==> config.mk <==
export PLATFORM = asap7
export DESIGN_NAME = cmp_nibble_serial
export DESIGN_NICKNAME = d
export VERILOG_FILES = /design/src/rtl/cmp_nibble_serial_pkg.sv /design/src/rtl/cmp_nibble_serial_step.sv /design/src/rtl/cmp_nibble_serial.sv
export SDC_FILE = /design/constraint.sdc
export NUM_CORES = 1
export LEC_CHECK = 0
export BUFFER_PORTS_ARGS = -buffer_cell BUFx4_ASAP7_75t_R
export CAP_MARGIN = 20
export CELL_PAD_IN_SITES_DETAIL_PLACEMENT = 1
export CELL_PAD_IN_SITES_GLOBAL_PLACEMENT = 1
export CORE_MARGIN = 1.5
export CORE_UTILIZATION = 48
export CORNER = TC
export CTS_CLUSTER_DIAMETER = 10
export DETAILED_ROUTE_END_ITERATION = 7
export HOLD_SLACK_MARGIN = 12.0
export PLACE_DENSITY_LB_ADDON = 0.1
export SETUP_SLACK_MARGIN = 50.0
export SYNTH_ARGS = -nofsm -noshare
export SYNTH_HDL_FRONTEND = slang
export SYNTH_SLANG_ARGS = --single-unit
==> constraint.sdc <==
# times in ps, capacitances in fF
create_clock -name clk -period 850 [get_ports clk]
set_input_delay 85 -clock clk [delete_from_list [all_inputs] [get_ports clk]]
set_output_delay 85 -clock clk [all_outputs]
set_load 2 [all_outputs]
==> src/rtl/cmp_nibble_serial_pkg.sv <==
// Shared encodings for the nibble-serial magnitude comparator.
// The build macro CMP_NIBBLE_EARLY_EXIT_EN selects an MSB-first early-exit scan.
package cmp_nibble_serial_pkg;

    localparam int CMP_NIB = 4;

    typedef enum logic [1:0] {
        CMP_IDLE = 2'd0,
        CMP_BUSY = 2'd1,
        CMP_DONE = 2'd2
    } cmp_state_e;

    localparam logic [1:0] CMP_EQ = 2'd0;
    localparam logic [1:0] CMP_LT = 2'd1;
    localparam logic [1:0] CMP_GT = 2'd2;

    // GT wins over LT; EQin carries no extra information.
    function automatic logic [1:0] cmp_seed(input logic lt, input logic gt);
        if (gt) begin
            return CMP_GT;
        end
        if (lt) begin
            return CMP_LT;
        end
        return CMP_EQ;
    endfunction

    function automatic logic [2:0] cmp_onehot(input logic [1:0] res);
        logic [2:0] oh;
        oh = 3'b010;
        unique case (res)
            CMP_LT:  oh = 3'b100;
            CMP_GT:  oh = 3'b001;
            default: oh = 3'b010;
        endcase
        return oh;
    endfunction

endpackage

==> src/rtl/cmp_nibble_serial_step.sv <==
// One nibble of the comparator cascade: an unequal nibble overrides the
// incoming result, an equal nibble passes it through.
module cmp_nibble_step
    import cmp_nibble_serial_pkg::*;
(
    input  logic [CMP_NIB-1:0] i_a,
    input  logic [CMP_NIB-1:0] i_b,
    input  logic [1:0]         i_prev,
    output logic [1:0]         o_next
);

    always_comb begin
        o_next = i_prev;
        if (i_a < i_b) begin
            o_next = CMP_LT;
        end else if (i_a > i_b) begin
            o_next = CMP_GT;
        end
    end

endmodule

==> src/rtl/cmp_nibble_serial.sv <==
// Time-multiplexed LT/EQ/GT comparator, one nibble per clock.
// Define CMP_NIBBLE_EARLY_EXIT_EN for an MSB-first scan that stops early.
module cmp_nibble_serial
    import cmp_nibble_serial_pkg::*;
#(
    parameter int WIDTH = 16
)
(
    input  logic             clk,
    input  logic             rst,
    input  logic             in_valid,
    output logic             in_ready,
    input  logic [WIDTH-1:0] A,
    input  logic [WIDTH-1:0] B,
    input  logic             LTin,
    input  logic             EQin,
    input  logic             GTin,
    output logic             out_valid,
    input  logic             out_ready,
    output logic             LTout,
    output logic             EQout,
    output logic             GTout
);

    localparam int NNIB = WIDTH / CMP_NIB;
    localparam int IW   = $clog2(NNIB);

    cmp_state_e         r_state;
    cmp_state_e         w_state_nxt;
    logic [WIDTH-1:0]   r_a;
    logic [WIDTH-1:0]   r_b;
    logic [IW-1:0]      r_idx;
    logic [1:0]         r_run;
    logic [2:0]         r_res;
    logic [CMP_NIB-1:0] w_na;
    logic [CMP_NIB-1:0] w_nb;
    logic [1:0]         w_next;
    logic               w_last;
    logic               w_accept;
    logic [IW-1:0]      w_idx_start;
    logic [IW-1:0]      w_idx_step;
    logic               w_unused_eqin;

    assign w_unused_eqin = EQin;
    assign w_accept      = in_valid && in_ready;

    always_comb begin
        w_na = '0;
        w_nb = '0;
        for (int k = 0; k < NNIB; k++) begin
            if (r_idx == IW'(k)) begin
                w_na = r_a[k*CMP_NIB +: CMP_NIB];
                w_nb = r_b[k*CMP_NIB +: CMP_NIB];
            end
        end
    end

    cmp_nibble_step u_step (
        .i_a    (w_na),
        .i_b    (w_nb),
        .i_prev (r_run),
        .o_next (w_next)
    );

`ifdef CMP_NIBBLE_EARLY_EXIT_EN
    // Seed rides in r_run untouched until a nibble differs, so it lands last.
    assign w_idx_start = IW'(NNIB - 1);
    assign w_idx_step  = r_idx - 1'b1;
    assign w_last      = (r_idx == '0) || (w_na != w_nb);
`else
    assign w_idx_start = '0;
    assign w_idx_step  = r_idx + 1'b1;
    assign w_last      = (r_idx == IW'(NNIB - 1));
`endif

    always_ff @(posedge clk) begin
        if (rst) begin
            r_state <= CMP_IDLE;
        end else begin
            r_state <= w_state_nxt;
        end
    end

    always_comb begin
        w_state_nxt = r_state;
        unique case (r_state)
            CMP_IDLE: if (w_accept)  w_state_nxt = CMP_BUSY;
            CMP_BUSY: if (w_last)    w_state_nxt = CMP_DONE;
            CMP_DONE: if (out_ready) w_state_nxt = CMP_IDLE;
            default:                 w_state_nxt = CMP_IDLE;
        endcase
    end

    always_comb begin
        in_ready  = (r_state == CMP_IDLE) && !rst;
        out_valid = (r_state == CMP_DONE);
    end

    always_ff @(posedge clk) begin
        if (rst) begin
            r_a   <= '0;
            r_b   <= '0;
            r_idx <= '0;
            r_run <= CMP_EQ;
            r_res <= '0;
        end else begin
            if (r_state == CMP_IDLE && w_accept) begin
                r_a   <= A;
                r_b   <= B;
                r_idx <= w_idx_start;
                r_run <= cmp_seed(LTin, GTin);
            end
            if (r_state == CMP_BUSY) begin
                r_run <= w_next;
                r_idx <= w_idx_step;
                if (w_last) begin
                    r_res <= cmp_onehot(w_next);
                end
            end
        end
    end

    assign LTout = r_res[2];
    assign EQout = r_res[1];
    assign GTout = r_res[0];

endmodule

==> asap7_excerpts/config.mk <==
# From asap7/config.mk (excerpt)
# A value set with ?= is a default, which the design's own settings replace.
export DONT_USE_CELLS          = *x1p*_ASAP7* *xp*_ASAP7*
export DONT_USE_CELLS          += SDF* ICG*
export IO_PLACER_H             ?= M4
export IO_PLACER_V             ?= M5
export PLACE_DENSITY ?= 0.60
export MIN_ROUTING_LAYER       ?= M2
export MIN_CLK_ROUTING_LAYER   ?= M4
export MAX_ROUTING_LAYER       ?= M7
==> asap7_excerpts/tech.lef <==
# From asap7/lef/asap7_tech_1x_201209.lef (excerpt)
LAYER M2
  TYPE ROUTING ;
  DIRECTION HORIZONTAL ;
  WIDTH 0.018 ;
  PITCH 0.045 0.036 ;
END M2
LAYER M3
  TYPE ROUTING ;
  DIRECTION VERTICAL ;
  PITCH 0.036 ;
  WIDTH 0.018 ;
END M3
LAYER M4
  TYPE ROUTING ;
  DIRECTION HORIZONTAL ;
  PITCH 0.048 ;
  WIDTH 0.024 ;
END M4
LAYER M5
  TYPE ROUTING ;
  DIRECTION VERTICAL ;
  PITCH 0.048 ;
  WIDTH 0.024 ;
END M5
LAYER M6
  TYPE ROUTING ;
  DIRECTION HORIZONTAL ;
  PITCH 0.064 ;
  WIDTH 0.032 ;
END M6
LAYER M7
  TYPE ROUTING ;
  DIRECTION VERTICAL ;
  PITCH 0.064 ;
  WIDTH 0.032 ;
  TYPE ROUTING ;
  DIRECTION VERTICAL ;
END M7
# From asap7/lef/asap7sc7p5t_28_R_1x_220121a.lef (excerpt)
SITE asap7sc7p5t
  CLASS CORE ;
  SIZE 0.054 BY 0.270 ;
END asap7sc7p5t
==> asap7_excerpts/setRC.tcl <==
# From asap7/setRC.tcl (excerpt)
# Resistance in kohm and capacitance in fF, per um of wire. Final timing uses extracted values instead.
set_layer_rc -layer M2 -resistance 4.62311E-02 -capacitance 1.84542E-01
set_layer_rc -layer M3 -resistance 3.63251E-02 -capacitance 1.53955E-01
set_layer_rc -layer M4 -resistance 2.03083E-02 -capacitance 1.89434E-01
set_layer_rc -layer M5 -resistance 1.93005E-02 -capacitance 1.71593E-01
set_layer_rc -layer M6 -resistance 1.18619E-02 -capacitance 1.76146E-01
set_layer_rc -layer M7 -resistance 1.25311E-02 -capacitance 1.47030E-01
set_wire_rc -signal -resistance 3.23151E-02 -capacitance 1.73323E-01
set_wire_rc -clock -resistance 5.13971E-02 -capacitance 1.44549E-01
==> asap7_excerpts/cells.lib <==
/* Excerpt of the cell library that the flow read, with its values unchanged. It holds, for a
   selection of cell families, the type with the most instances after synthesis of run 1. It also
   covers part of the worst setup path after layout of run 1. Delay tables are given for some arcs
   of that path, cut to the rows and columns near its slews and loads. Where several tables fit an
   arc's edges, the slowest sets its delay; tables that set no delay on this path are left out.
   Further tables are examples, with their first few index points only. Units and nominal
   conditions, the same in each file, are given once. Other cells, attributes and tables are
   omitted. */
/* asap7/lib/NLDM/asap7sc7p5t_AO_RVT_TT_nldm_211120.lib.gz */
library (asap7sc7p5t_AO_RVT_TT_nldm_211120) {
  delay_model : table_lookup;
  capacitive_load_unit (1,ff);
  leakage_power_unit : "1pW";
  time_unit : "1ps";
  voltage_unit : "1V";
  input_threshold_pct_fall : 50;
  input_threshold_pct_rise : 50;
  nom_temperature : 25;
  nom_voltage : 0.7;
  output_threshold_pct_fall : 50;
  output_threshold_pct_rise : 50;
  slew_lower_threshold_pct_fall : 10;
  slew_lower_threshold_pct_rise : 10;
  slew_upper_threshold_pct_fall : 90;
  slew_upper_threshold_pct_rise : 90;
  operating_conditions (PVT_0P7V_25C) {
    process : 1;
    temperature : 25;
    voltage : 0.7;
  }
  lu_table_template (delay_template_7x7_x1) {
    variable_1 : input_net_transition;
    variable_2 : total_output_net_capacitance;
  }
  cell (AO21x1_ASAP7_75t_R) {
    area : 0.08748;
    leakage_power () {
      value : 121.333;
    }
    pin (Y) {
      direction : output;
      function : "(A1 * A2) + (B)";
      max_capacitance : 46.08;
    }
    pin (A1) {
      direction : input;
      capacitance : 0.556025;
    }
    pin (A2) {
      direction : input;
      capacitance : 0.57002;
    }
    pin (B) {
      direction : input;
      capacitance : 0.570737;
    }
  }
  cell (AOI211x1_ASAP7_75t_R) {
    area : 0.17496;
    pin (Y) {
      direction : output;
      function : "(!A1 * !B * !C) + (!A2 * !B * !C)";
      max_capacitance : 46.08;
      timing () {
        related_pin : "B";
        timing_sense : negative_unate;
        timing_type : combinational;
        when : "(!A1 * A2 * !C)";
        cell_rise (delay_template_7x7_x1) {
          index_1 ("10, 20");
          index_2 ("0.72, 1.44");
          values ( \
            "14.2052, 18.4741", \
            "16.6929, 21.0094" \
          );
        }
      }
    }
    pin (A1) {
      direction : input;
      capacitance : 0.821352;
    }
    pin (A2) {
      direction : input;
      capacitance : 0.905058;
    }
    pin (B) {
      direction : input;
      capacitance : 0.880672;
    }
    pin (C) {
      direction : input;
      capacitance : 0.96419;
    }
  }
}
/* asap7/lib/NLDM/asap7sc7p5t_INVBUF_RVT_TT_nldm_220122.lib.gz */
library (asap7sc7p5t_INVBUF_RVT_TT_nldm_211120) {
  lu_table_template (delay_template_7x7_x1) {
    variable_1 : input_net_transition;
    variable_2 : total_output_net_capacitance;
  }
  cell (BUFx4_ASAP7_75t_R) {
    area : 0.10206;
    pin (Y) {
      direction : output;
      function : "A";
      max_capacitance : 184.32;
      timing () {
        related_pin : "A";
        timing_sense : positive_unate;
        timing_type : combinational;
        cell_fall (delay_template_7x7_x1) {
          index_1 ("5, 10");
          index_2 ("23.04, 46.08");
          values ( \
            "46.0612, 65.2762", \
            "47.7371, 66.9636" \
          );
        }
      }
    }
    pin (A) {
      direction : input;
      capacitance : 0.538751;
    }
  }
  cell (INVx1_ASAP7_75t_R) {
    area : 0.04374;
    leakage_power () {
      value : 51.1588;
    }
    pin (Y) {
      direction : output;
      function : "!A";
      max_capacitance : 46.08;
    }
    pin (A) {
      direction : input;
      capacitance : 0.619928;
    }
  }
  cell (INVx2_ASAP7_75t_R) {
    area : 0.05832;
    pin (Y) {
      direction : output;
      function : "!A";
      max_capacitance : 92.16;
      timing () {
        related_pin : "A";
        timing_sense : negative_unate;
        timing_type : combinational;
        cell_rise (delay_template_7x7_x1) {
          index_1 ("20, 40, 80");
          index_2 ("5.76, 11.52, 23.04");
          values ( \
            "20.7805, 32.1129, 54.7735", \
            "27.8112, 39.6002, 62.1793", \
            "38.1003, 53.869, 77.4781" \
          );
        }
      }
    }
    pin (A) {
      direction : input;
      capacitance : 1.19281;
    }
  }
}
/* asap7/lib/NLDM/asap7sc7p5t_OA_RVT_TT_nldm_211120.lib.gz */
library (asap7sc7p5t_OA_RVT_TT_nldm_211120) {
  lu_table_template (delay_template_7x7_x1) {
    variable_1 : input_net_transition;
    variable_2 : total_output_net_capacitance;
  }
  power_lut_template (power_template_7x7_x1) {
    variable_1 : input_transition_time;
    variable_2 : total_output_net_capacitance;
  }
  cell (OA211x2_ASAP7_75t_R) {
    area : 0.11664;
    pin (Y) {
      direction : output;
      function : "(A1 * B * C) + (A2 * B * C)";
      max_capacitance : 92.16;
      timing () {
        related_pin : "C";
        timing_sense : positive_unate;
        timing_type : combinational;
        when : "(A1 * A2 * B)";
        cell_fall (delay_template_7x7_x1) {
          index_1 ("10, 20");
          index_2 ("1.44, 2.88, 5.76");
          values ( \
            "38.6479, 42.7264, 49.1665", \
            "42.104, 46.1781, 52.5883" \
          );
        }
      }
    }
    pin (A1) {
      direction : input;
      capacitance : 0.488092;
    }
    pin (A2) {
      direction : input;
      capacitance : 0.516908;
    }
    pin (B) {
      direction : input;
      capacitance : 0.393812;
    }
    pin (C) {
      direction : input;
      capacitance : 0.404454;
    }
  }
  cell (OA21x2_ASAP7_75t_R) {
    area : 0.10206;
    leakage_power () {
      value : 177.822;
    }
    pin (Y) {
      direction : output;
      function : "(A1 * B) + (A2 * B)";
      max_capacitance : 92.16;
      internal_power () {
        related_pin : "B";
        when : "(!A1 * A2)";
        rise_power (power_template_7x7_x1) {
          index_1 ("5, 10, 20");
          index_2 ("1.44, 2.88");
          values ( \
            "0.171632, 0.179926", \
            "0.167973, 0.176017", \
            "0.163838, 0.167562" \
          );
        }
      }
    }
    pin (A1) {
      direction : input;
      capacitance : 0.554684;
    }
    pin (A2) {
      direction : input;
      capacitance : 0.584891;
    }
    pin (B) {
      direction : input;
      capacitance : 0.572654;
    }
  }
}
/* asap7/lib/NLDM/asap7sc7p5t_SEQ_RVT_TT_nldm_220123.lib */
library (asap7sc7p5t_SEQ_RVT_TT_nldm_220123) {
  power_lut_template (passive_power_template_7x1) {
    variable_1 : input_transition_time;
  }
  cell (DFFHQNx1_ASAP7_75t_R) {
    area : 0.2916;
    leakage_power () {
      value : 229.737;
    }
    pin (QN) {
      direction : output;
      function : "IQN";
      max_capacitance : 46.08;
    }
    pin (CLK) {
      direction : input;
      capacitance : 0.474736;
      internal_power () {
        when : "(!D * !QN)";
        fall_power (passive_power_template_7x1) {
          index_1 ("5, 10");
          values ( \
            "0.573837, 0.570405" \
          );
        }
      }
    }
    pin (D) {
      direction : input;
      capacitance : 0.558822;
    }
    ff (IQN,IQNN) {
      clocked_on : "CLK";
      next_state : "!D";
    }
  }
}
/* asap7/lib/NLDM/asap7sc7p5t_SIMPLE_RVT_TT_nldm_211120.lib.gz */
library (asap7sc7p5t_SIMPLE_RVT_TT_nldm_211120) {
  lu_table_template (delay_template_7x7_x1) {
    variable_1 : input_net_transition;
    variable_2 : total_output_net_capacitance;
  }
  cell (AND2x4_ASAP7_75t_R) {
    area : 0.1458;
    pin (Y) {
      direction : output;
      function : "(A * B)";
      max_capacitance : 184.32;
      timing () {
        related_pin : "B";
        timing_sense : positive_unate;
        timing_type : combinational;
        cell_rise (delay_template_7x7_x1) {
          index_1 ("10, 20, 40");
          index_2 ("11.52, 23.04");
          values ( \
            "30.0405, 41.7883", \
            "33.2286, 44.9868", \
            "38.3142, 50.109" \
          );
        }
      }
    }
    pin (A) {
      direction : input;
      capacitance : 1.02282;
    }
    pin (B) {
      direction : input;
      capacitance : 0.986417;
    }
  }
  cell (AND3x1_ASAP7_75t_R) {
    area : 0.08748;
    pin (Y) {
      direction : output;
      function : "(A * B * C)";
      max_capacitance : 46.08;
      timing () {
        related_pin : "C";
        timing_sense : positive_unate;
        timing_type : combinational;
        cell_rise (delay_template_7x7_x1) {
          index_1 ("40, 80, 160");
          index_2 ("1.44, 2.88, 5.76");
          values ( \
            "32.7618, 39.3041, 51.1692", \
            "37.2865, 43.9505, 56.0574", \
            "43.7865, 50.6245, 62.7533" \
          );
        }
      }
    }
    pin (A) {
      direction : input;
      capacitance : 0.589755;
    }
    pin (B) {
      direction : input;
      capacitance : 0.553015;
    }
    pin (C) {
      direction : input;
      capacitance : 0.55229;
    }
  }
  cell (OR3x1_ASAP7_75t_R) {
    area : 0.08748;
    pin (Y) {
      direction : output;
      function : "(A) + (B) + (C)";
      max_capacitance : 46.08;
      timing () {
        related_pin : "C";
        timing_sense : positive_unate;
        timing_type : combinational;
        cell_fall (delay_template_7x7_x1) {
          index_1 ("160, 320");
          index_2 ("0.72, 1.44");
          values ( \
            "47.9471, 51.9898", \
            "60.1479, 64.6324" \
          );
        }
      }
    }
    pin (A) {
      direction : input;
      capacitance : 0.591509;
    }
    pin (B) {
      direction : input;
      capacitance : 0.553062;
    }
    pin (C) {
      direction : input;
      capacitance : 0.553348;
    }
  }
}
# After elaboration in Yosys (flattened, before gate mapping)
# Cells that the tools add are included.
# totals
regBits,41
input_bits,39
output_inout_bits,5
word_cells,58
# op_classes
n_addsub,1
order_cmp,2
eq_ne,10
mux,30
n_reduce_logical,9
# op_table
operator,n
two-way mux 4 bit,8
two-way mux 2 bit,13
"== test 2 bit, second input constant",4
two-way mux 1 bit,7
"== test 2 x 1 -> 1 bit, second input constant",3
case mux 2 bit (3 select lines),1
case mux 3 bit (2 select lines),1
greater-than comparator 4 bit,1
zero test 2 bit,2
< comparator 4 bit,1
"inequality test 2 bit, second input constant",2
logical AND 1 bit,3
AND reduction 3 bit,1
"adder 2 x 1 -> 2 bit, second input constant",1
"inequality test 2 x 1 -> 1 bit, second input constant",1
AND reduction 2 bit,1
nonzero test 2 bit,1
zero test 1 bit,1

# Longest topological paths before layout
# Gate-level depths: netlist of run 1.
# logic_depth
depth_word,13
mapped_depth,8
mapped_depth_nobuf,7

# By module
# Synthesis of run 1 repeated with hierarchy kept, for this count alone.
# unflattened
cells_unflattened,242
area_unflattened_um2,30.531
# by_module_without_submodules
module,n_inst,cells_per_inst,area_each_um2,seq_area_each_um2
cmp_nibble_serial,1,224,28.489,11.956
cmp_nibble_step,1,18,2.041,0.000

# Worst setup path after synthesis of run 1
# Ideal clock, no wire load.
# synth_path
kind,input -> register
start,in rst
end,reg r_run[0]
setup_ps,20.3
arrival_time_ps,296.2
required_ps,829.7
path_slack_ps,533.5
cell_stages,8
n_path_buf,1
cell_sequence,BUFx2 INVx2 AND3x1 AND2x4 INVx3 OR3x1 OA211x2 AOI211x1
# synth_via
elab_chain_cells,5
# synth_rtl
item,line,text
"start, declared",cmp_nibble_serial.sv:10,"input logic rst,"
zero test 1 bit,cmp_nibble_serial.sv:95,in_ready = (r_state == CMP_IDLE) && !rst;
logical AND 1 bit,cmp_nibble_serial.sv:95,
net in_ready,cmp_nibble_serial.sv:12,"output logic in_ready,"
logical AND 1 bit,cmp_nibble_serial.sv:45,assign w_accept = in_valid && in_ready;
logical AND 1 bit,cmp_nibble_serial.sv:107,if (r_state == CMP_IDLE && w_accept) begin
nonzero test 2 bit (no line),-,
"end signal, assigned",cmp_nibble_serial.sv:111,"r_run <= cmp_seed(LTin, GTin);"
"end signal, assigned",cmp_nibble_serial.sv:114,r_run <= w_next;
"end, declared",cmp_nibble_serial.sv:33,logic [1:0] r_run;
# The timed path passes the listed nets, and every way through them passes these cells.
# A chain may end at the register's enable or synchronous reset.

# Worst setup path in the final report of run 1
# layout_path
start,in rst
end,reg r_run[0]
# layout_via
elab_chain_cells,5
# layout_rtl
item,line
zero test 1 bit,cmp_nibble_serial.sv:95
logical AND 1 bit,cmp_nibble_serial.sv:95
logical AND 1 bit,cmp_nibble_serial.sv:45
logical AND 1 bit,cmp_nibble_serial.sv:107
nonzero test 2 bit (no line),-
# Several ways; a longest one is shown, not always the timed one.

# The excerpt's cells in the synthesized netlist of run 1
# synth_cell_usage
cell,n,total_area_um2
DFFHQNx1,41,11.956
OA21x2,37,3.776
INVx1,20,0.875
OA211x2,18,2.100
AO21x1,13,1.137
OR3x1,6,0.525
AOI211x1,3,0.525
AND3x1,3,0.262
AND2x4,1,0.146
INVx2,1,0.058
other types (18),87,9.550
total,230,30.910

# Cell delays on the worst setup path of the routed design of run 1
# Extracted parasitics: loads include the wires, and delays are computed at the effective capacitance, not at the whole load.
# layout_launch
kind,input -> register
port_arrival_ps,85.0
# layout_arcs
cell,pins,edge_in_out,wire_delay_in_ps,in_slew_ps,fanout,load_fF,arc_delay_ps,out_arrival_ps
BUFx4,A -> Y,fall -> fall,0.0,0.1,27,30.69,47.8,132.8
INVx2,A -> Y,fall -> rise,3.5,66.0,16,12.11,49.5,185.8
AND3x1,C -> Y,rise -> rise,1.2,66.2,2,1.71,36.9,224.0
AND2x4,B -> Y,rise -> rise,0.1,22.2,16,13.90,34.8,258.8
INVx3,A -> Y,rise -> fall,3.1,38.9,54,51.78,57.3,319.2
OR3x1,C -> Y,fall -> fall,30.8,164.2,1,0.76,48.5,398.5
OA211x2,C -> Y,fall -> fall,0.1,14.7,1,1.06,39.2,437.7
AOI211x1,B -> Y,fall -> rise,0.1,14.0,1,0.59,14.4,452.2
# layout_path_end
arrival_time_ps,452.2
required_ps,887.8
path_slack_ps,435.6

==> qor.log, run 1 <==
qor: sta.final-max-slew-violation-count 0
qor: layout.finish.utilization 58.13%
qor: sta.shortest_period_the_worst_path_allows 414.4 ps
qor: layout.antenna_cells_inserted 0
qor: worst_setup_path.worst_r2r_path_depth 7
qor: global_routing.grt.overflow.total 0
qor: clock_network.cts_inserted_buffers 5
qor: clock_network.ctsHtreeMaxLevel 2
qor: clock_network.tritoncts_clock_tree done
qor: placed_design.dp_hpwl 438.9 um
qor: layout.syn_to_final_growth 17.69%
qor: worst_setup_path.critical_path_class in -> reg
qor: yosys.postSynthNetCount 269
qor: sta.setup-violations-final 0
qor: sta.max_clock_freq 2413 MHz
qor: yosys.yosys_register_bits 41
qor: global_routing.grt_first_pass_wirelength 987 um
qor: routing.post_detailed_route_drc_marker_count 0
qor: worst_setup_path.slowest_stage INVx3_ASAP7_75t_R
qor: layout.nNetsFinal 305
qor: routing.via_per_inst 6.502
qor: layout.final-seq-area 11.96 um2
qor: routing.drt_pass1_iterations 3
qor: layout.final_layout_size_suffix_gt1_share 50.19%
qor: worst_setup_path.cp.buffers_inverters 3
qor: sta.final.period_utilization 48.75%
qor: layout.fillerInstances 444
qor: status.run_status completed
qor: sta.worst_slew_margin_rel 39.53%
qor: clock_network.postCtsSetupBuffers 0
qor: hold_path.worst_hold_path.num_cells 2
qor: yosys.most_used_dff_post_synth DFFHQNx1_ASAP7_75t_R
qor: placed_design.buffer_ports.inserted 42
qor: worst_setup_path.worst-endpoint-required 888 ps
qor: sta.tightest_slew 193.5 ps
qor: yosys.synth-async-reset-ratio 0%
qor: yosys.synth_warnings 1
qor: clock_network.worst_skew_pair.late_latency 55 ps
qor: sta.finalWorstSetupSlack 435.6 ps
qor: worst_setup_path.timing.critical_path.cells BUFx4, INVx2, AND3x1, AND2x4, INVx3, OR3x1, OA211x2, AOI211x1
qor: sta.hold_violations 0
qor: sta.total_negative_setup_slack 0 ps
qor: yosys.synth_cells 230
qor: job.cap_violations 0
qor: worst_setup_path.start_kind input port
qor: routing.avgRoutedWirePerCell 1.809 um
qor: layout.fin_area 36.38 um2
qor: floorplanning.fp.dieW 11.02 um
qor: worst_setup_path.critPathCaptureType flop
qor: routing.first_iter_violations 54
qor: pwr.ir_worst_vdd 813.1 uV
qor: routing.drt-total-wl 588 um
qor: layout.area_of_combinational_cells_with_multiple_inputs 16.65 um2
qor: yosys.netlist.top_cell.by_area DFFHQNx1_ASAP7_75t_R
qor: global_routing.global_router_s_overall_resource_usage 6.190%
qor: clock_network.cts_root_buf BUFx2_ASAP7_75t_R
qor: floorplanning.core_area 62.58 um2
qor: clock_network.cts-hold-fix-buffers 0
qor: worst_setup_path.worstSetupPathDepth 8
qor: routing.ant_nets 0
qor: routing.num_vias 2113
qor: worst_setup_path.critical_path.top_delay_family buffers and inverters
qor: hold_path.hp-class in -> reg
qor: floorplanning.die_area 121.5 um2
qor: worst_setup_path.timing.critical_path.fanout_max 54
qor: placed_design.place_area 35.75 um2
qor: worst_setup_path.timing.critical_path.slowest_cell_delay 57 ps
qor: global_routing.grt_pass1_vias 2189
qor: floorplanning.io_pins 44
qor: floorplanning.num_rows 29
qor: yosys.mappedNetlistArea 30.91 um2
qor: yosys.synth_sequential_area_ratio 38.68%
qor: clock_network.clk_transition_reported_paths 39 ps
qor: worst_setup_path.worstPathArrival 452 ps
qor: clock_network.cts-resized-gates 0
qor: pwr.power.static_leakage 0.03150 uW
qor: floorplanning.die_y 11.02 um
qor: floorplanning.floorplan.initialDensity 49.40%
qor: placed_design.gp_congestion 0.4978
qor: sta.rsz0062_at_grt false
qor: yosys.netlist.area_leader.share 38.68%
qor: placed_design.dp_worst_setup_slack 402.1 ps
qor: global_routing.grt_max_degree 55
qor: yosys.yosys-top-cells-area DFFHQNx1_ASAP7_75t_R 39%, OA21x2_ASAP7_75t_R 12%, OAI21x1_ASAP7_75t_R 8.7%
qor: clock_network.cts.sink_count 41
qor: pwr.power-per-cell-area 3686 mW/mm2
qor: clock_network.cts.path.max_buffers 2
qor: yosys.synth_cell_types 28
qor: yosys.synth_area_per_cell 0.1344 um2
qor: sta.clock-skew-final 5.266 ps
[cell families after synthesis]
kind of cell | Yosys count | synth area share, %
compound gates | 102 | 38.07
xor+xnor | 4 | 2.170
fa+ha+maj | 2 | 0.8491
buf+inv | 37 | 7.453
flops | 41 | 38.68
simple gates | 44 | 12.78
[final timing paths]
path | startpoint | endpoint | slack [ps]
worst max-delay path | rst | r_run[0]$_SDFFE_PP0P_ | 436
worst max register to register | r_idx[1]$_SDFFE_PP0P_ | r_res[2]$_SDFFE_PP0P_ | 463
worst min register to register | r_res[2]$_SDFFE_PP0P_ | r_res[2]$_SDFFE_PP0P_ | 58
worst min-delay path | A[11] | r_a[11]$_SDFFE_PP0P_ | 53
[sequential cells by signal (all words and copies together) (netlist names)]
| name | cells |
|---|---|
| r_a | 16 |
| r_b | 16 |
| r_idx | 2 |
| r_res | 3 |
| r_run | 2 |
| r_state | 2 |
[per-stage QoR]
step                std cells  power [uW]  hold slack [ps]
floorplan                 230       101.0            56.38
global placement          317       107.6            58.23
detailed placement        317       108.1            59.66
CTS                       325       134.7            52.01
global route              325       138.2            48.52
finish                    325       134.1            52.61
[cells in the final DEF, fill, tap and decap left out]
cell and count:
BUFx4_ASAP7_75t_R 42, OR2x2_ASAP7_75t_R 5, AO211x2_ASAP7_75t_R 5, AO21x1_ASAP7_75t_R 13, NOR2x1_ASAP7_75t_R 5, XNOR2x1_ASAP7_75t_R 2, AND2x2_ASAP7_75t_R 10, INVx3_ASAP7_75t_R 3
AND2x4_ASAP7_75t_R 1, OA211x2_ASAP7_75t_R 18, BUFx4f_ASAP7_75t_R 1, OR5x1_ASAP7_75t_R 1, AO221x1_ASAP7_75t_R 1, NAND2x1_ASAP7_75t_R 12, OR4x1_ASAP7_75t_R 1, XOR2x2_ASAP7_75t_R 1
AOI21x1_ASAP7_75t_R 2, MAJx2_ASAP7_75t_R 2, OR3x1_ASAP7_75t_R 6, AND3x1_ASAP7_75t_R 3, BUFx2_ASAP7_75t_R 6, DFFHQNx1_ASAP7_75t_R 41, INVx2_ASAP7_75t_R 1, INVx1_ASAP7_75t_R 20
XNOR2x2_ASAP7_75t_R 1, OA21x2_ASAP7_75t_R 37, BUFx3_ASAP7_75t_R 1, OAI21x1_ASAP7_75t_R 23, AOI211x1_ASAP7_75t_R 3
[final cells by class]
| class | instances | share of cell area [%] |
|---|---|---|
| clock buffers | 7 | 1.523 |
| clock inverters | 1 | 0.2004 |
| inverters | 23 | 2.966 |
| multi-input cells | 152 | 45.77 |
| flip-flops and latches | 41 | 32.87 |
| well taps | 58 | 4.649 |
| repair buffers | 43 | 12.02 |
[power breakdown]
part	internal [uW]	leakage (uW)	switching, uW
Clock	9.76	0.000622	18.8
Combinational	22.1	0.0216	16.2
Sequential	63.4	0.00929	3.81
Total	95.3	0.0315	38.8
[synth_stat cells, types with 3 or more instances]
cell type,instances
OAI21x1_ASAP7_75t_R,23
NAND2x1_ASAP7_75t_R,12
AOI211x1_ASAP7_75t_R,3
BUFx2_ASAP7_75t_R,12
AO211x2_ASAP7_75t_R,5
INVx1_ASAP7_75t_R,20
OA211x2_ASAP7_75t_R,18
AO21x1_ASAP7_75t_R,13
OA21x2_ASAP7_75t_R,37
AND2x2_ASAP7_75t_R,10
OR2x2_ASAP7_75t_R,5
NOR2x1_ASAP7_75t_R,5
AND3x1_ASAP7_75t_R,3
DFFHQNx1_ASAP7_75t_R,41
OR3x1_ASAP7_75t_R,6
[per-layer routing]
layer | wire (um) | vias to the layer above | part of all wire, % | track usage (%)
M1 | - | 867 | - | -
M3 | 279 | 75 | 47 | 11.96
M4 | 43 | 29 | 7.3 | 2.907
M2 | 234 | 1142 | 40 | 12.88
M7 | 0 | - | 0 | 0
M5 | 30 | 0 | 5.1 | 2.530
M6 | 0 | 0 | 0 | 0
Power figures use the tool's default switching activity.
==> run 2, diff against run 1 <==
Settings changed: ABC_AREA set to 1, CORE_UTILIZATION 48 to 44.
Clock period 850 ps to 400 ps, I/O delays scaled along.
==> qor.log, run 2 <==
qor: floorplanning.fp.dieW 11.85 um [+7.5%]
qor: clock_network.cts.path.max_buffers 2 [unchanged]
qor: layout.final_layout_size_suffix_gt1_share 33.88% [-16 points]
qor: floorplanning.io_pins 44 [unchanged]
qor: sta.finalWorstSetupSlack 65.33 ps [-370.3 ps]
qor: yosys.synth_sequential_area_ratio 34.70% [-4.0 points]
qor: hold_path.hp-class in -> reg
qor: placed_design.dp_hpwl 488.5 um [+11%]
qor: floorplanning.num_rows 32 [+10%]
qor: worst_setup_path.slowest_stage DFFHQNx2_ASAP7_75t_R
qor: routing.first_iter_violations 40 [-26%]
qor: floorplanning.die_y 11.85 um [+7.5%]
qor: pwr.power 307.0 uW [+130%]
qor: worst_setup_path.timing.critical_path.cells BUFx4f, NAND2x1, OAI22x1, NOR2x2, XOR2x2, NAND2x2, NOR2x2, AND2x4, AOI21x1, NAND2x1, AOI21x1
qor: yosys.yosys-top-cells-area DFFHQNx1_ASAP7_75t_R 35%, AO21x1_ASAP7_75t_R 9.6%, AND3x1_ASAP7_75t_R 9.1%
qor: worst_setup_path.worstPathArrival 381 ps [-71 ps]
qor: yosys.synth.most_common_cell INVx1_ASAP7_75t_R
qor: yosys.mappedNetlistArea 34.45 um2 [+11%]
qor: worst_setup_path.timing.critical_path.slowest_cell_delay 89 ps [+32 ps]
qor: routing.post_detailed_route_drc_marker_count 0 [unchanged]
qor: floorplanning.core_area 76.05 um2 [+22%]
qor: pwr.power.static_leakage 0.03909 uW [+24%]
qor: clock_network.worst_skew_pair.late_latency 55 ps [about the same]
qor: yosys.most_used_dff_post_synth DFFHQNx1_ASAP7_75t_R
qor: layout.layout.cells.most_common_list 44 x INVx1_ASAP7_75t_R, 42 x BUFx4_ASAP7_75t_R, 40 x BUFx2_ASAP7_75t_R, 40 x DFFHQNx1_ASAP7_75t_R, 38 x AO21x1_ASAP7_75t_R
qor: yosys.synthAdderAreaFrac 0% [-0.85 points]
qor: job.cap_violations 0 [unchanged]
qor: placed_design.gp_congestion 0.5351 [+7.5%]
qor: worst_setup_path.cp.buffers_inverters 1 [-2]
qor: yosys.largest_family_of_logic_cells_by_synthesized_area simple AND/OR/NAND/NOR gates
qor: floorplanning.floorplan.initialDensity 45.30% [-4.1 points]
qor: sta.total_negative_setup_slack 0 ps [unchanged]
qor: floorplanning.die_area 140.4 um2 [+16%]
qor: worst_setup_path.timing.critical_path.fanout_max 9 [-83%]
qor: sta.tightest_slew 94.12 ps [-99.40 ps]
qor: pwr.clock_power_share 23.6% [+2.3 points]
qor: yosys.synth_cells 281 [+22%]
qor: layout.fillerInstances 589 [+33%]
qor: placed_design.buffer_ports.inserted 42 [unchanged]
qor: sta.final-max-slew-violation-count 0 [unchanged]
qor: global_routing.grt.overflow.total 0 [unchanged]
qor: yosys.synth_simple_gate_area_share 33.86% [+21 points]
qor: sta.clock-skew-final 5.258 ps [-0.007670 ps]
qor: layout.nNetsFinal 401 [+31%]
qor: yosys.synth-async-reset-ratio 0% [unchanged]
qor: sta.holdWs 22.80 ps [-29.81 ps]
qor: routing.drt-total-wl 693 um [+18%]
qor: clock_network.tritoncts_clock_tree done
qor: routing.num_vias 2515 [+19%]
qor: layout.syn_to_final_growth 26.15%
qor: layout.finish.utilization 57.15% [-0.98 points]
qor: sta.hold_violations 0 [unchanged]
qor: yosys.synth_cell_types 27 [-3.6%]
qor: routing.via_per_inst 5.890 [-9.4%]
qor: yosys.yosys_register_bits 41 [unchanged]
qor: yosys.synth_area_per_cell 0.1226 um2 [-8.8%]
qor: sta.rsz0062_at_grt false
qor: worst_setup_path.critical_path_class reg -> reg
qor: clock_network.cts.sink_count 41 [unchanged]
qor: worst_setup_path.critPathCaptureType flop
qor: pwr.power-per-cell-area 7063 mW/mm2 [+92%]
qor: clock_network.clk_transition_reported_paths 40 ps [about the same]
qor: global_routing.grt_pass1_vias 2677 [+22%]
qor: placed_design.dp_worst_setup_slack 49.45 ps [-352.6 ps]
qor: yosys.netlist.area_leader.share 34.70% [-4.0 points]
qor: pwr.power.sequential.fraction 45.8% [-4.3 points]
qor: clock_network.cts_inserted_buffers 5 [unchanged]
qor: routing.ant_nets 0 [unchanged]
qor: pwr.swShare 31.54% [+2.6 points]
qor: layout.layout_commonest_cell INVx1_ASAP7_75t_R
qor: yosys.synth.top_cells.by_count 44 x INVx1_ASAP7_75t_R, 41 x DFFHQNx1_ASAP7_75t_R, 38 x AO21x1_ASAP7_75t_R
qor: worst_setup_path.critical_path.top_delay_family simple AND/OR/NAND/NOR gates
qor: layout.antenna_cells_inserted 0 [unchanged]
qor: layout.largest_registers r_a x16, r_b x16, r_res x3
qor: sta.final.period_utilization 83.67%
qor: status.run_status completed
qor: sta.worst_slew_margin_rel 70.59% [+31 points]
qor: sta.max_clock_freq 2988 MHz
qor: sta.setup-violations-final 0 [unchanged]
qor: yosys.synth_warnings 1 [unchanged]
qor: pwr.power_switching 96.84 uW [+150%]
qor: routing.avgRoutedWirePerCell 1.623 um [-10%]
qor: pwr.combPwrFrac 30.7% [+2.1 points]
qor: global_routing.grt_max_degree 39 [-29%]
qor: yosys.postSynthNetCount 320 [+19%]
qor: pwr.ir_worst_vdd 1876 uV [+130%]
qor: yosys.synthXorXnorAreaFrac 0.9310% [-1.2 points]
qor: sta.shortest_period_the_worst_path_allows 334.7 ps
qor: global_routing.grt_first_pass_wirelength 1150 um [+17%]
qor: worst_setup_path.start_kind flop
qor: yosys.synth_compound_area_share 18.83% [-19 points]
qor: routing.drt_pass1_iterations 4 [+1]
qor: clock_network.ctsHtreeMaxLevel 2 [unchanged]
qor: pwr.internal_power 210.1 uW [+120%]
qor: clock_network.cts_root_buf BUFx2_ASAP7_75t_R
qor: worst_setup_path.worst-endpoint-required 446 ps [-442 ps]
qor: global_routing.global_router_s_overall_resource_usage 6.357% [+0.17 points]
qor: yosys.netlist.top_cell.by_area DFFHQNx1_ASAP7_75t_R
==> run 2: cell count changes after synthesis, sizes merged, moves of 6 or more <==
| cell | change |
|---|---|
| AND2 | -8 |
| AND3 | +33 |
| AO21 | +25 |
| AOI21 | +6 |
| INV | +26 |
| NAND2 | +15 |
| NAND3 | +8 |
| NOR2 | +22 |
| NOR3 | +10 |
| OA21 | -34 |
| OA211 | -16 |
| OAI21 | -21 |
| OR3 | -6 |
==> run 2: per-stage QoR <==
step                      area [um2]  cells
after floorplan                34.45    281
after global placement         39.45    378
after detailed placement       39.45    378
after CTS                      42.82    421
after global routing           43.46    427
final                          43.46    427
==> run 2: path summary, 6_finish.rpt <==
kind                         startpoint               endpoint  slack, ps  depth (start not counted)
setup / recovery  r_idx[1]$_SDFFE_PP0P_  r_res[1]$_SDFFE_PP0P_         65                         11
hold / removal                    B[15]   r_b[15]$_SDFFE_PP0P_         23                          3
hold reg to reg   r_res[0]$_SDFFE_PP0P_  r_res[0]$_SDFFE_PP0P_         57                          1
setup reg to reg  r_idx[1]$_SDFFE_PP0P_  r_res[1]$_SDFFE_PP0P_         65                         11
==> run 2: power by group through the flow <==
| stage | Sequential [uW] | Clock [uW] | Combinational [uW] |
|---|---|---|---|
| floorplan | 145 | 0 | 74.3 |
| global placement | 146 | 0 | 86.1 |
| detailed placement | 146 | 0 | 86.8 |
| CTS | 141 | 73.5 | 92.8 |
| global route | 141 | 77.5 | 98.7 |
| finish | 141 | 72.3 | 94.1 |
==> run 2: worst min-delay path, stage by stage <==
cell                delay, ps
BUFx2_ASAP7_75t_R          15
BUFx4_ASAP7_75t_R          24
AO21x1_ASAP7_75t_R         20
==> run 2: metal layers <==
| layer | global-route usage [%] | routed length (um) | part of all wire [%] |
|---|---|---|---|
| M7 | 0 | 0 | 0 |
| M6 | 0 | 0 | 0 |
| M5 | 2.474 | 39 | 5.6 |
| M4 | 2.199 | 38 | 5.5 |
| M3 | 13.57 | 345 | 50 |
| M2 | 12.60 | 270 | 39 |
==> run 2: cell type report <==
cell class                      count  area [um2]  share of cell area, %
Multi-Input combinational cell    176       18.47                  42.50
Sequential cell                    41       11.97                  27.54
Timing Repair Buffer               89       8.034                  18.48
Inverter                           49       2.318                  5.334
Tap cell                           64       1.866                  4.294
Clock buffer                        8      0.8019                  1.845
==> run 2: timing repair <==
item,in CTS,in global routing
endpoints found under the setup margin,1,2
pin swaps,0,1
hold buffers,35,0
resized for setup,1,4
endpoints found under the hold margin,35,0
setup buffers,0,6
==> run 2: cell families (layout without fill, tap and decap cells) <==
kind of cell,after synthesis,in the layout
AND/OR/NAND/NOR,111,111
AO/OA/AOI/OAI,63,63
XOR/XNOR,2,2
flip-flops,41,41
buffers and inverters,64,146
==> run 3, diff against run 2 <==
Clock period 400 ps to 340 ps, I/O delays scaled along.
==> qor.log, run 3 (synthesis results as in run 2) <==
qor: sta.tightest_slew 110.3 ps [+16.16 ps]
qor: pwr.power-per-cell-area 8280 mW/mm2 [+17%]
qor: layout.fin_cells 433 [+1.4%]
qor: worst_setup_path.worst-endpoint-required 386 ps [-60 ps]
qor: sta.worst_slew_margin_rel 65.54% [-5.0 points]
qor: sta.max_clock_freq 3097 MHz [+3.7%]
qor: layout.layout.cells.most_common_list 44 x INVx1_ASAP7_75t_R, 42 x BUFx4_ASAP7_75t_R, 41 x DFFHQNx1_ASAP7_75t_R
qor: sta.final-max-slew-violation-count 0 [unchanged]
qor: routing.m4_wirelength 30 um [-21%]
qor: global_routing.grt_first_pass_wirelength 1173 um [+2.0%]
qor: sta.shortest_period_the_worst_path_allows 322.8 ps [-11.82 ps]
qor: floorplanning.core_area 76.05 um2 [unchanged]
qor: global_routing.grt_pass1_vias 2679 [+0.075%]
qor: global_routing.grt_max_degree 39 [unchanged]
qor: floorplanning.die_area 140.4 um2 [unchanged]
qor: worst_setup_path.critical_path_class reg -> reg
qor: floorplanning.fp.dieW 11.85 um [unchanged]
qor: layout.final_layout_size_suffix_gt1_share 34.96% [+1.1 points]
qor: layout.antenna_cells_inserted 0 [unchanged]
qor: floorplanning.io_pins 44 [unchanged]
qor: hold_path.hp-class in -> reg
qor: sta.total_negative_setup_slack 0 ps [unchanged]
qor: worst_setup_path.timing.critical_path.fanout_max 11 [+2]
qor: routing.ant_nets 0 [unchanged]
qor: routing.drt_pass1_iterations 2 [-2]
qor: placed_design.dp_hpwl 496.3 um [+1.6%]
qor: layout.layout_commonest_cell INVx1_ASAP7_75t_R
qor: clock_network.cts.path.max_buffers 2 [unchanged]
qor: worst_setup_path.timing.critical_path.cells BUFx10, NOR2x2, BUFx6f, AOI22x1, NAND2x2, XOR2x2, NAND2x2, NOR2x2, AND2x4, AOI21x1, NAND2x1, AOI21x1
qor: global_routing.global_router_s_overall_resource_usage 6.467% [+0.11 points]
qor: floorplanning.num_rows 32 [unchanged]
qor: floorplanning.die_y 11.85 um [unchanged]
qor: routing.routedLengthm2 268 um [-0.74%]
qor: pwr.power.static_leakage 0.04101 uW [+4.9%]
qor: routing.num_vias 2530 [+0.60%]
qor: layout.finish.utilization 58.38% [+1.2 points]
qor: layout.largest_registers r_a x16, r_b x16, r_res x3
qor: worst_setup_path.slowest_stage DFFHQNx1_ASAP7_75t_R
qor: job.cap_violations 0 [unchanged]
qor: placed_design.buffer_ports.inserted 42 [unchanged]
qor: worst_setup_path.regToRegSetupSlack 17 ps [-48 ps]
qor: routing.via_per_inst 5.843 [-0.80%]
qor: placed_design.gp_congestion 0.5153 [-3.7%]
qor: sta.rsz0062_at_grt true
qor: worst_setup_path.critPathCaptureType flop
qor: layout.syn_to_final_growth 28.86%
qor: worst_setup_path.timing.critical_path.slowest_cell_delay 61 ps [-29 ps]
qor: routing.drt-total-wl 702 um [+1.3%]
qor: status.run_status completed
qor: clock_network.cts.sink_count 41 [unchanged]
qor: routing.m3_length 353 um [+2.3%]
qor: clock_network.tritoncts_clock_tree done
qor: placed_design.dp.cells 378 [unchanged]
qor: routing.first_iter_violations 38 [-5.0%]
qor: clock_network.cts_inserted_buffers 5 [unchanged]
qor: clock_network.clk_transition_reported_paths 40 ps [about the same]
qor: clock_network.ctsHtreeMaxLevel 2 [unchanged]
qor: clock_network.worst_skew_pair.late_latency 54 ps [about the same]
qor: sta.hold_violations 0 [unchanged]
qor: sta.clock-skew-final 5.091 ps [-0.1667 ps]
qor: worst_setup_path.start_kind flop
qor: worst_setup_path.worstPathArrival 369 ps [-12 ps]
qor: routing.post_detailed_route_drc_marker_count 0 [unchanged]
qor: routing.avgRoutedWirePerCell 1.621 um [-0.10%]
qor: sta.final.period_utilization 94.95% [+11 points]
qor: global_routing.grt.overflow.total 0 [unchanged]
qor: layout.nNetsFinal 407 [+1.5%]
qor: sta.setup-violations-final 0 [unchanged]
qor: clock_network.cts_root_buf BUFx2_ASAP7_75t_R
qor: pwr.ir_worst_vdd 2136 uV [+14%]
qor: floorplanning.floorplan.initialDensity 45.30% [unchanged]
==> run 3: changes by cell type in the layout (fill, tap and decap cells not counted), sizes merged <==
cell  change
BUF       +6
==> run 3: power breakdown <==
part | internal [uW] | total, uW | switching (uW)
combinational | 55.9 | 118 | 61.6
sequential | 157 | 165 | 7.74
clock | 37.9 | 84.9 | 47.0
total | 251 | 368 | 116
==> run 3: worst paths after layout <==
check                                            from                    end  depth (start not counted)
worst max-delay path            r_idx[0]$_SDFFE_PP0P_  r_res[1]$_SDFFE_PP0P_                         12
worst min-delay path                            A[11]   r_a[11]$_SDFFE_PP0P_                          3
worst max register to register  r_idx[0]$_SDFFE_PP0P_  r_res[1]$_SDFFE_PP0P_                         12
worst min register to register  r_res[0]$_SDFFE_PP0P_  r_res[0]$_SDFFE_PP0P_                          1
==> run 3: through the flow <==
step | power (uW) | worst slack, ps | hold slack [ps] | area, um2
final | 367.6 | 17.15 | 16.86 | 44.40
after global routing | 378.7 | 5.382 | 13.94 | 44.40
after CTS | 365.7 | 21.62 | 15.33 | 43.81
after detailed placement | 275.2 | 1.868 | 55.94 | 39.57
after global placement | 274.0 | 7.154 | 55.31 | 39.57
after floorplan | 258.2 | 38.35 | 28.71 | 34.51
==> run 3: timing repair <==
| item | 4_1_cts | 5_1_grt |
|---|---|---|
| setup buffers | 8 | 5 |
| resized for setup | 3 | 2 |
| hold buffers | 34 | 0 |
| endpoints found under the setup margin | 5 | 5 |
| pin swaps | 1 | 5 |
| endpoints found under the hold margin | 35 | 0 |
==> run 3: final cells by class <==
| class | count | area, um2 |
|---|---|---|
| well taps | 64 | 1.866 |
| fillers | 598 | 31.65 |
| multi-input cells | 176 | 18.60 |
| repair buffers | 95 | 8.835 |
| clock buffers | 8 | 0.8019 |
| inverters | 49 | 2.333 |
| flip-flops and latches | 41 | 11.96 |
==> run 3: routing by layer <==
| metal | track usage, % | up-vias | share of wire (%) |
|---|---|---|---|
| M5 | 3.279 | 0 | 7.0 |
| M1 | - | 1081 | - |
| M3 | 13.59 | 77 | 50 |
| M6 | 0 | 0 | 0 |
| M4 | 1.649 | 36 | 4.3 |
| M2 | 12.93 | 1336 | 38 |
| M7 | 0 | - | 0 |
==> run 3: worst max-delay path: cells and delay by family (launching register included) <==
family / cells / cell delay (ps)
DFF: 1 / 61
AOI/OAI and AO/OA: 3 / 45
xor gates and xnor gates: 1 / 31
and+or+nand+nor: 6 / 116
buffers and inverters: 2 / 56
